===== src/rtl/dynamic_pointer_bank.sv =====
// dynamic_pointer_bank: bank of NPTR independent WIDTH-bit address pointers.
// One update port (load / increment / decrement by a zero-extended step) and a
// registered read port with a 1-cycle valid pulse. Each pointer keeps a sticky
// overflow flag that is set on carry-out or borrow and cleared only by reset or
// by a load of that pointer.
// Optional feature macro: DP_POSTINC_EN -- a read also post-increments the read
// pointer by step, unless the update port touches the same pointer that cycle.
module dynamic_pointer_bank #(
    parameter int unsigned WIDTH  = 20,
    parameter int unsigned NPTR   = 4,
    parameter int unsigned STEP_W = 4,
    localparam int unsigned SEL_W = $clog2(NPTR)
) (
    input  logic              clk,
    input  logic              reset,
    input  logic [SEL_W-1:0]  wr_sel,
    input  logic              writesig,
    input  logic              inc,
    input  logic              dec,
    input  logic [STEP_W-1:0] step,
    input  logic [WIDTH-1:0]  data_in,
    input  logic [SEL_W-1:0]  rd_sel,
    input  logic              readsig,
    output logic [WIDTH-1:0]  data_out,
    output logic              rd_valid,
    output logic              ovf
);

    // Pointer storage and per-pointer sticky overflow flags
    logic [WIDTH-1:0] ptr_q [NPTR];
    logic [WIDTH-1:0] ptr_d [NPTR];
    logic [NPTR-1:0]  flag_q;
    logic [NPTR-1:0]  flag_d;

    // Read port registers
    logic [WIDTH-1:0] data_out_q;
    logic [WIDTH-1:0] data_out_d;
    logic             rd_valid_q;
    logic             rd_valid_d;
    logic             ovf_q;
    logic             ovf_d;

    // Update-port arithmetic, one bit wider to expose carry / borrow
    logic [WIDTH-1:0] step_ext;
    logic [WIDTH-1:0] wr_cur;
    logic [WIDTH:0]   inc_sum;
    logic [WIDTH:0]   dec_diff;
    logic             upd_any;

    assign step_ext = WIDTH'(step);
    assign wr_cur   = ptr_q[wr_sel];
    assign inc_sum  = {1'b0, wr_cur} + {1'b0, step_ext};
    assign dec_diff = {1'b0, wr_cur} - {1'b0, step_ext};
    // Any update-port request, including the inc&dec no-op, claims the pointer
    assign upd_any  = writesig | inc | dec;

`ifdef DP_POSTINC_EN
    logic [WIDTH-1:0] rd_cur;
    logic [WIDTH:0]   post_sum;
    logic             post_en;

    assign rd_cur   = ptr_q[rd_sel];
    assign post_sum = {1'b0, rd_cur} + {1'b0, step_ext};
    // Update port wins over the post-increment when both target one pointer
    assign post_en  = readsig & ~(upd_any & (wr_sel == rd_sel));
`endif

    // Next-state of the pointer bank: load > (inc xor dec), plus post-increment
    always_comb begin
        for (int i = 0; i < NPTR; i++) begin
            ptr_d[i] = ptr_q[i];
        end
        flag_d = flag_q;

        if (writesig) begin
            ptr_d[wr_sel]  = data_in;
            flag_d[wr_sel] = 1'b0;
        end else if (inc && !dec) begin
            ptr_d[wr_sel] = inc_sum[WIDTH-1:0];
            if (inc_sum[WIDTH]) begin
                flag_d[wr_sel] = 1'b1;
            end
        end else if (dec && !inc) begin
            ptr_d[wr_sel] = dec_diff[WIDTH-1:0];
            if (dec_diff[WIDTH]) begin
                flag_d[wr_sel] = 1'b1;
            end
        end

`ifdef DP_POSTINC_EN
        // post_en excludes the write pointer, so this never collides with above
        if (post_en) begin
            ptr_d[rd_sel] = post_sum[WIDTH-1:0];
            if (post_sum[WIDTH]) begin
                flag_d[rd_sel] = 1'b1;
            end
        end
`endif
    end

    // Next-state of the read port: sample pre-update pointer and flag
    always_comb begin
        data_out_d = data_out_q;
        ovf_d      = ovf_q;
        rd_valid_d = readsig;
        if (readsig) begin
            data_out_d = ptr_q[rd_sel];
            ovf_d      = flag_q[rd_sel];
        end
    end

    // Pointer bank state register
    always_ff @(posedge clk or posedge reset) begin
        if (reset) begin
            for (int i = 0; i < NPTR; i++) begin
                ptr_q[i] <= '0;
            end
            flag_q <= '0;
        end else begin
            for (int i = 0; i < NPTR; i++) begin
                ptr_q[i] <= ptr_d[i];
            end
            flag_q <= flag_d;
        end
    end

    // Read port state register
    always_ff @(posedge clk or posedge reset) begin
        if (reset) begin
            data_out_q <= '0;
            rd_valid_q <= 1'b0;
            ovf_q      <= 1'b0;
        end else begin
            data_out_q <= data_out_d;
            rd_valid_q <= rd_valid_d;
            ovf_q      <= ovf_d;
        end
    end

    assign data_out = data_out_q;
    assign rd_valid = rd_valid_q;
    assign ovf      = ovf_q;

endmodule


===== config.mk =====
export PLATFORM = ihp-sg13g2
export DESIGN_NAME = dynamic_pointer_bank
export DESIGN_NICKNAME = d
export VERILOG_FILES = /design/src/rtl/dynamic_pointer_bank.sv
export SDC_FILE = /design/constraint.sdc
export NUM_CORES = 1
export LEC_CHECK = 0
export BUFFER_PORTS_ARGS = -buffer_cell sg13g2_buf_2
export CAP_MARGIN = 10
export CORE_MARGIN = 20
export CORE_UTILIZATION = 60
export CTS_CLUSTER_DIAMETER = 80
export DETAILED_ROUTE_END_ITERATION = 7
export MAX_ROUTING_LAYER = Metal4
export PLACE_DENSITY = 0.85
export SLEW_MARGIN = 20
export SYNTH_ARGS = -nofsm -noshare
export SYNTH_HDL_FRONTEND = slang
export SYNTH_SLANG_ARGS = --single-unit

===== constraint.sdc =====
create_clock -name clk -period 3.61 [get_ports clk]
set_input_delay 0.5415 -clock clk [delete_from_list [all_inputs] [get_ports clk]]
set_output_delay 0.5415 -clock clk [all_outputs]
set_load 0.01 [all_outputs]

[Yosys cells after proc, flatten, opt, wreduce, memory -nomap -nowiden]
Cells that the tools add are included.
Operators by class
  $add $sub $neg: 2
  multiply operators: 0
  div/mod/pow operators: 0
  order comparisons: 6
  equal/unequal tests: 1
  shifts and indexed selects: 0
  mux-type cells: 23
  bitwise gates (word level): 5
  reductions and logical operators: 9
Operators by type and width (count)
  $bwmux W80: 3
  $mux W80: 3
  $mux W20: 5
  $bmux W20 S2: 2
  $demux W20 S2: 1
  $add A20 B4 Y21: 1
  $sub A20 B4 Y21: 1
  $mux W4: 5
  $ge A3 B3 Y1 const B: 2
  $lt A2 B3 Y1 const B: 2
  $not A2 Y3: 2
  $reduce_bool A3 Y1: 2
  $and A4 B4 Y4: 1
  $logic_and A1 B1 Y1: 4
  $not A4 Y4: 1
  $or A4 B4 Y4: 1
  $lt A3 B1 Y1 const B: 1
  $ne A3 B3 Y1 const B: 1
  $reduce_and A3 Y1: 1
  $bmux W1 S2: 1
  $demux W1 S2: 1
  $ge A2 B1 Y1 const B: 1
  $logic_not A1 Y1: 2
  $mux W1: 2
Word-level totals
  flip-flop bits (word level): 106
  bits in latches: 0
  memory bits (writable): 0
  memory bits (read-only): 0
  input bits: 34
  output and inout bits: 22
  logic and storage cells: 54
  memories kept: 0

[Depth between registers and ports, before layout]
Gate-level depths: netlist (run 1).
  depth after elaboration: 9
  depth in mapped cells: 12
  depth with buffers taken out: 8

[Least setup slack after synthesis (run 1)]
No wires, ideal clock.
  path type: input to register
  from: in wr_sel[1]
  to: reg ptr_q[13] (netlist bit)
  library setup time: 0.130 ns
  arrival time: 2.020 ns
  required time: 3.480 ns
  path slack: 1.460 ns
  cell stages on the path: 12
  buffers on the path: 4
  path through: buf_16 mux4_1 buf_8 nand3_1 a221oi_1 a221oi_1 buf_4 nor3_1 mux2_1 or4_1 buf_1 o21ai_1
On the way
  word-level cells in the longest chain between the ends: 9
  elaborated cells between the ends (all ways): 17
  classes of those cells: add/sub (2); order compare (2); mux (11); bitwise (1); reduce/logical (1)
Ends and longest elaborated chain
  from (decl): line 16  | input logic [SEL_W-1:0] wr_sel,
  $not A2 Y3 (implied by the code) *
  $bmux W20 S2 (tied with other cells): line 51  | assign wr_cur = ptr_q[wr_sel];
  $mux W20 (implied by the code) or $logic_and A1 B1 Y1 (tied branches)
  $mux W20, on equally long branches
  $sub A20 B4 Y21 or $demux W20 S2 (tied branches)
  $bwmux W80: line 84  | ptr_d[wr_sel] = dec_diff[WIDTH-1:0];
  $mux W80: line 83  | end else if (dec && !inc) begin
  $mux W80: line 78  | end else if (inc && !dec) begin
  $mux W80 *: line 75  | if (writesig) begin
  to (signal, indexed assignment): line 121  | ptr_q[i] <= ptr_d[i];
  to (decl): line 30  | logic [WIDTH-1:0] ptr_q [NPTR];
Every way passes the cells marked *; elsewhere a longest branch is shown, timed or not. The select of a mux whose other input is x is not followed.
A chain may end at the register's enable or synchronous reset.

[Worst setup path in the final report (run 1)]
  from: in wr_sel[1]
  to: reg ptr_q[14] (netlist bit)
The elaborated chain is that of the path after synthesis.

==> out/metrics.csv, run 1 <==
stage,metric,value,unit
power,Leakage Power,0.5046,uW
worst_setup_path,required time worst endpoint,3.77,ns
grt,vias in the first global route,5971,
worst_hold_path,Hold/Removal Path Class,reg -> reg,
floorplanning,Starting Density,62.06,%
worst_setup_path,Critical Path AT,2.94,ns
final_layout,post-layout util,67.42,%
synth,post-synthesis sequential area ratio,41.69,%
clock_network,CTS tree,built,
floorplanning,die span in x,184.1,um
clock_network,CTS H-tree depth,4,
clock_network,Sink Count,106,
floorplanning,Die Ht,184.1,um
clock_network,cts repair resizes,0,
grt,Metal4 global-route usage,0.3616,%
timing,Tmin final,2.779,ns
worst_hold_path,hold depth,2,
worst_setup_path,crit path to,ptr_q[14]$_DFFE_PP0P_,
synth,dominant cell type by area after synthesis,dfrbpq_1,
worst_setup_path,Setup crit start kind,input port,
clock_network,CTS max path bufs,2,
power,Comb power frac,21.4,%
timing,Final Hold Viols,0,
worst_setup_path,R2R Path End,ptr_q[13]$_DFFE_PP0P_,
detailed_routing,DR pass1 iterations,5,
detailed_routing,wire length per cell,33.34,um
detailed_routing,initial DRC count,564,
floorplanning,row count,37,
synth,post-synthesis simple-gate area fraction,18.92,%
floorplanning,IO Count,56,
worst_setup_path,critical path's top delay family,buffers and inverters,
worst_setup_path,CP cell instances,buf_2 > buf_1 > buf_1 > mux4_1 > nor2_1 > nand4_1 > nor3_1 > o21ai_1 > and3_1 > o21ai_1 > a22oi_1,
worst_setup_path,Crit-path slowest cell,mux4_1,
clock_network,Setup Buffers After CTS,0,
synth,main combinational cell family by area after synthesis,simple AND/OR/NAND/NOR gates,
worst_setup_path,R2R Setup Slk,1.35,ns
synth,mux contribution to synthesized area,16.77,%
synth,share of the synthesized area in the top cell type,41.69,%
worst_setup_path,Crit. End Element,flip-flop,
worst_setup_path,crit path buf inv count,3,
grt,gr usage total,14.56,%
clock_network,"Reg clk slew, reported paths",0.03,ns
grt,first-pass GRT wire length,41.15,mm
worst_setup_path,critical path type,in -> reg,
synth,"Net Count, Synth",749,
synth,syn avg cell area,17.42,um^2
timing,Tcrit/Tclk final,76.99,%
floorplanning,Die Area,33890,um^2
power,maximum vdd drop,7.906,mV
timing,fmax,0.3598,GHz
synth,synthesized instance count,715,
synth,synth warn,1,
detailed_routing,Post-DRT Antenna Nets,0,
synth,post-synthesis compound-gate area fraction,12.98,%
power,cell-internal power,3009,uW
worst_setup_path,WP depth,11,
timing,final worst slack,0.8306,ns
timing,Pins Over Slew Limit,0,
synth,Unique masters post-synth,36,
final_layout,Fillers,901,
final_layout,Nets,832,
placed_design,Setup WS pre-CTS,0.6791,ns
detailed_routing,Post-route DRC,0,
timing,setup TNS,0,ns
worst_setup_path,Max Fanout on Critical Path,8,
synth,#FFs+latches synth,106,
grt,initial antenna violation count,0,
worst_setup_path,reg2reg start,ptr_q[0]$_DFFE_PP0P_,
final_layout,area grow syn2layout,8.637,%
clock_network,CTS root buf,buf_8,
detailed_routing,DR vias/cell,7.824,
synth,post-synthesis cell area,12460,um^2
power,sw power,974.8,uW
timing,RSZ-0062 raised after global routing,false,
outcome,failing checks,fanout limit,
final_layout,share of layout cells above drive strength 1,10.35,%
job,max capacitance violation total,0,
clock_network,total CTS buffers,17,
power,Clk pwr share,25.6,%
grt,Global Route Metal2 Usage,27.93,%
floorplanning,# Taps,0,
placed_design,IO Port Bufs,55,
worst_setup_path,CP max stage delay,0.36,ns
synth,XOR/XNOR share of the synthesized area,1.049,%
timing,Clock Skew,0.01268,ns
grt,gr busiest metal,Metal2,
power,sequential share of power,53.0,%
power,switching part of the total,24.47,%
detailed_routing,drt total wl,26.74,mm
grt,grt ovf,0,
placed_design,Post-DP HPWL,19.65,mm
grt,pin count of the biggest net entering global routing,17,
clock_network,worst skew pair latency,0.31,ns
timing,Slew Limit Headroom,79.42,%
worst_setup_path,Worst Setup SP,wr_sel[1],
synth,synth top area cells,"dfrbpq_1, mux4_1, a21oi_1",
timing,Worst-Margin Slew,0.5161,ns
grt,grt Metal3 use,15.20,%
clock_network,cts-stage hold buffer count,0,
final_layout,Antenna Diode Count,0,
detailed_routing,total number of vias,6275,
placed_design,GPL Wtd Cong,0.6102,
outcome,status,"complete, but fails checks",
power,Power Density,294.4,nW/um^2
timing,pins over their fanout limit,1,
timing,hold_ws,0.2862,ns
floorplanning,Core ar.,20070,um^2
timing,setup violators final,0,
worst_setup_path,R2R depth,10,
## sequential cells by signal (all words and copies together) (netlist names)
| signal | cells |
|---|---|
| ptr_q | 80 |
| data_out | 20 |
| flag_q | 4 |
| ovf | 1 |
| rd_valid | 1 |
## layout make-up
type / count / area (um^2) / share of cell area (%)
inverters: 43 / 234.1 / 1.729
multi-input cells: 488 / 6194 / 45.77
flip-flops and latches: 106 / 5193 / 38.37
repair buffers: 142 / 1130 / 8.352
clock inverters: 6 / 32.66 / 0.2413
clock buffers: 17 / 749.3 / 5.537
## kinds of logic (layout without fill, tap and decap cells)
| family | after synthesis | count (layout) |
|---|---|---|
| buffers and inverters | 121 | 208 |
| muxes | 70 | 70 |
| and+or+nand+nor | 245 | 245 |
| AOI/OAI and AO/OA | 164 | 164 |
| DFF | 106 | 106 |
| xor gates and xnor gates | 9 | 9 |
## power by group through the flow
stage | logic, uW | registers (uW) | clock network, uW
after detailed placement | 827 | 2120 | 0
after floorplan | 639 | 2090 | 0
after CTS | 841 | 2110 | 1020
after global placement | 788 | 2100 | 0
final | 853 | 2110 | 1020
after global routing | 922 | 2130 | 1070
## stage by stage
stage	instances	cell area, um^2	power, uW
final	802	13530	3985
after global routing	802	13530	4122
after CTS	802	13530	3975
after detailed placement	779	12750	2947
after global placement	779	12750	2889
after floorplan	715	12460	2730
## synthesized netlist by cell type, drive strengths merged
cell type,instances
a21o,2
a21oi,81
a221oi,8
a22oi,38
and2,11
and3,4
and4,2
buf,78
dfrbpq,106
inv,43
mux2,29
mux4,41
nand2,50
nand2b,8
nand3,37
nand3b,1
nand4,26
nor2,50
nor2b,3
nor3,14
nor4,3
o21ai,35
or2,3
or3,4
or4,29
xnor2,8
xor2,1
## metal layers
layer | vias up | wire length [um]
Metal5 | - | 0
Metal1 | 2911 | -
Metal3 | 356 | 11250
Metal4 | 0 | 1726
Metal2 | 3008 | 13760
## worst reg2reg max path, stage delays in order (launching register included)
cell,delay (ns)
dfrbpq_1,0.20
mux4_1,0.19
buf_1,0.17
nand3_1,0.16
a221oi_1,0.21
a221oi_1,0.22
buf_1,0.21
nor3_1,0.20
mux2_1,0.20
or4_1,0.21
o21ai_1,0.12
## worst min-delay path by stage
stage,start,endpoint,slack [ns]
finish,flag_q[2]$_DFFE_PP0P_,flag_q[2]$_DFFE_PP0P_,0.29
global route,flag_q[1]$_DFFE_PP0P_,flag_q[1]$_DFFE_PP0P_,0.30
CTS,flag_q[2]$_DFFE_PP0P_,flag_q[2]$_DFFE_PP0P_,0.28
detailed placement,flag_q[2]$_DFFE_PP0P_,flag_q[2]$_DFFE_PP0P_,0.27
global placement,flag_q[3]$_DFFE_PP0P_,flag_q[3]$_DFFE_PP0P_,0.27
floorplan,flag_q[1]$_DFFE_PP0P_,flag_q[1]$_DFFE_PP0P_,0.26
## cells in the final DEF (no fill, tap or decap), types with 3 or more instances in the layout
| master | count |
|---|---|
| or4_1 | 29 |
| mux2_1 | 29 |
| nor2b_1 | 3 |
| nand3_1 | 37 |
| nor3_2 | 4 |
| xnor2_1 | 8 |
| nand2b_1 | 8 |
| and3_1 | 4 |
| buf_16 | 16 |
| nor2_1 | 48 |
| mux4_1 | 41 |
| buf_1 | 87 |
| a22oi_1 | 38 |
| o21ai_1 | 35 |
| inv_1 | 49 |
| and2_1 | 11 |
| or2_1 | 3 |
| nor3_1 | 10 |
| dfrbpq_1 | 106 |
| buf_2 | 55 |
| nand2_1 | 49 |
| a221oi_1 | 8 |
| a21oi_1 | 79 |
| or3_1 | 4 |
| nand4_1 | 26 |
No activity file was read; power rests on OpenSTA's default activity.
==> inputs of run 2 (changes only) <==
Settings changed: CORE_UTILIZATION 60 to 55, PLACE_DENSITY 0.85 to 0.82.
Clock period 3.61 ns to 2.3 ns, I/O delays scaled along.
==> out/metrics.csv, run 2 (synthesized netlist as in run 1, its figures left out) <==
stage,metric,value,unit,change
power,Power Density,453.4,nW/um^2,was 294.4 nW/um^2
detailed_routing,DR vias/cell,7.565,,was 7.824
timing,fmax,0.4835,GHz,
clock_network,total CTS buffers,17,,unchanged
timing,setup violators final,0,,unchanged
worst_hold_path,Hold/Removal Path Class,in -> reg,,was reg -> reg
detailed_routing,DRT Metal2 WL,13.40,mm,was 13.76 mm
grt,gr usage total,13.58,%,was 14.56%
placed_design,IO Port Bufs,55,,unchanged
timing,Worst-Margin Slew,0.3873,ns,was 0.5161 ns
grt,grt ovf,0,,unchanged
grt,vias in the first global route,5991,,"was 5,971"
clock_network,cts-stage hold buffer count,0,,unchanged
clock_network,CTS max path bufs,2,,unchanged
detailed_routing,Post-DRT Antenna Nets,0,,unchanged
floorplanning,Starting Density,56.25,%,was 62.06%
power,Pwr Total,6250,uW,was 3985 uW
detailed_routing,Metal4 routed WL,1.672,mm,was 1.726 mm
grt,gr busiest metal,Metal2,,unchanged
detailed_routing,initial DRC count,546,,was 564
final_layout,Nets,856,,was 832
detailed_routing,wire length per cell,31.95,um,was 33.34 um
clock_network,CTS root buf,buf_8,,unchanged
clock_network,Setup Buffers After CTS,0,,unchanged
detailed_routing,DR WL Metal3,11.32,mm,was 11.25 mm
timing,Clock Skew,0.003133,ns,was 0.01268 ns
grt,Global Route Metal2 Usage,25.49,%,was 27.93%
detailed_routing,Post-route DRC,0,,unchanged
clock_network,Sink Count,106,,unchanged
floorplanning,Core ar.,22150,um^2,"was 20,070 um^2"
clock_network,CTS tree,built,,unchanged
final_layout,max reg flops,80,,unchanged
floorplanning,IO Count,56,,unchanged
final_layout,share of layout cells above drive strength 1,11.74,%,was 10.35%
timing,Tcrit/Tclk final,89.93,%,
floorplanning,Die Ht,190.5,um,was 184.1 um
timing,Final Hold Viols,0,,unchanged
worst_setup_path,Crit-path slowest cell,nand3_1,,was mux4_1
clock_network,cts repair resizes,0,,unchanged
power,maximum vdd drop,10.70,mV,was 7.906 mV
grt,first-pass GRT wire length,41.08,mm,was 41.15 mm
power,Leakage Power,0.6079,uW,was 0.5046 uW
placed_design,GPL Wtd Cong,0.6104,,was 0.6102
timing,RSZ-0062 raised after global routing,false,,unchanged
timing,Tmin final,2.068,ns,
worst_setup_path,Max Fanout on Critical Path,7,,was 8
grt,pin count of the biggest net entering global routing,17,,unchanged
timing,setup TNS,0,ns,unchanged
detailed_routing,total number of vias,6249,,"was 6,275"
final_layout,Fillers,1121,,was 901
final_layout,Antenna Diode Count,0,,unchanged
clock_network,CTS H-tree depth,4,,unchanged
clock_network,worst skew pair latency,0.30,ns,was 0.31 ns
detailed_routing,DR pass1 iterations,5,,unchanged
timing,Pins Over Slew Limit,0,,unchanged
clock_network,"Reg clk slew, reported paths",0.03,ns,about the same
grt,Metal4 global-route usage,0.4082,%,was 0.3616%
worst_setup_path,Setup crit start kind,input port,,unchanged
job,max capacitance violation total,0,,unchanged
final_layout,"Most flops, register",ptr_q,,unchanged
floorplanning,row count,39,,was 37
floorplanning,die span in x,190.5,um,was 184.1 um
final_layout,most frequent cells in the layout,"dfrbpq_1, buf_1, a21oi_1",,unchanged
worst_setup_path,Crit. End Element,flip-flop,,unchanged
timing,Slew Limit Headroom,84.55,%,was 79.42%
worst_setup_path,critical path's top delay family,simple AND/OR/NAND/NOR gates,,was buffers and inverters
outcome,failing checks,fanout limit,,unchanged
detailed_routing,drt total wl,26.39,mm,was 26.74 mm
timing,pins over their fanout limit,1,,unchanged
outcome,status,"complete, but fails checks",,unchanged
placed_design,Post-DP HPWL,20.07,mm,was 19.65 mm
worst_setup_path,critical path type,in -> reg,,unchanged
grt,grt Metal3 use,14.55,%,was 15.20%
final_layout,area grow syn2layout,10.65,%,was 8.637%
worst_setup_path,required time worst endpoint,2.46,ns,was 3.77 ns
floorplanning,# Taps,0,,unchanged
floorplanning,Die Area,36290,um^2,"was 33,890 um^2"
worst_setup_path,crit path buf inv count,3,,unchanged
worst_setup_path,Critical Path AT,2.23,ns,was 2.94 ns
worst_setup_path,CP cell instances,buf_2 > buf_4 > mux4_1 > and2_1 > and2_1 > nand3_1 > buf_4 > or4_1 > and3_1 > o21ai_1 > a22oi_1,,was buf_2 > buf_1 > buf_1 > mux4_1 > nor2_1 > nand4_1 > nor3_1 > o21ai_1 > and3_1 > o21ai_1 > a22oi_1
worst_setup_path,CP max stage delay,0.24,ns,was 0.36 ns
final_layout,"most common cell after layout, fill and taps aside",dfrbpq_1,,unchanged
grt,initial antenna violation count,0,,unchanged
## run 2: cell count changes in the layout (fill, tap and decap cells not counted)
cell / delta
inv_1: -1
buf_4: +4
buf_1: +11
buf_8: +2
buf_2: +7
inv_2: +1
## run 2: report_power, final
group	switching (uW)	internal, uW	total, uW
sequential	217	3090	3300
combinational	739	617	1360
clock	541	1050	1590
## run 2: per-stage QoR
stage | hold slack [ns] | cell area [um^2] | worst slack, ns | util (%) | instances
after floorplan | 0.2609 | 12460 | 0.3463 | - | 715
after global placement | 0.2754 | 13000 | 0.01723 | 58.70 | 803
after detailed placement | 0.2779 | 13000 | 0.002738 | 58.70 | 803
after CTS | 0.1971 | 13780 | 0.3086 | 62.23 | 826
after global routing | 0.1964 | 13780 | 0.1269 | 62.23 | 826
final | 0.2106 | 13780 | 0.2316 | 62.23 | 826
## run 2: layout make-up
type	count	area [um^2]	share of cell area, %
inverter	43	235.9	1.711
sequential	106	5193	37.67
multi-input combinational	488	6194	44.94
clock inverter	6	32.66	0.2369
clock buffer	17	749.3	5.436
timing repair buffer	166	1379	10.00
## run 2: per-layer routing
layer / up-vias / part of all wire [%]
Metal2: 2970 / 51
Metal4: 0 / 6.3
Metal3: 313 / 43
Metal1: 2966 / -
Metal5: - / 0
## run 2: worst paths after layout
kind	startpoint	to	slack [ns]	cells past startpoint
worst max-delay path	wr_sel[1]	ptr_q[16]$_DFFE_PP0P_	0.23	11
worst min-delay path	readsig	rd_valid$_DFF_PP0_	0.21	1
worst max register to register	ptr_q[41]$_DFFE_PP0P_	ptr_q[16]$_DFFE_PP0P_	0.29	10
worst min register to register	flag_q[1]$_DFFE_PP0P_	flag_q[1]$_DFFE_PP0P_	0.28	2
max in group asynchronous	reset	ptr_q[42]$_DFFE_PP0P_	1.39	4
min in group asynchronous	reset	data_out[14]$_DFFE_PP0P_	0.34	2
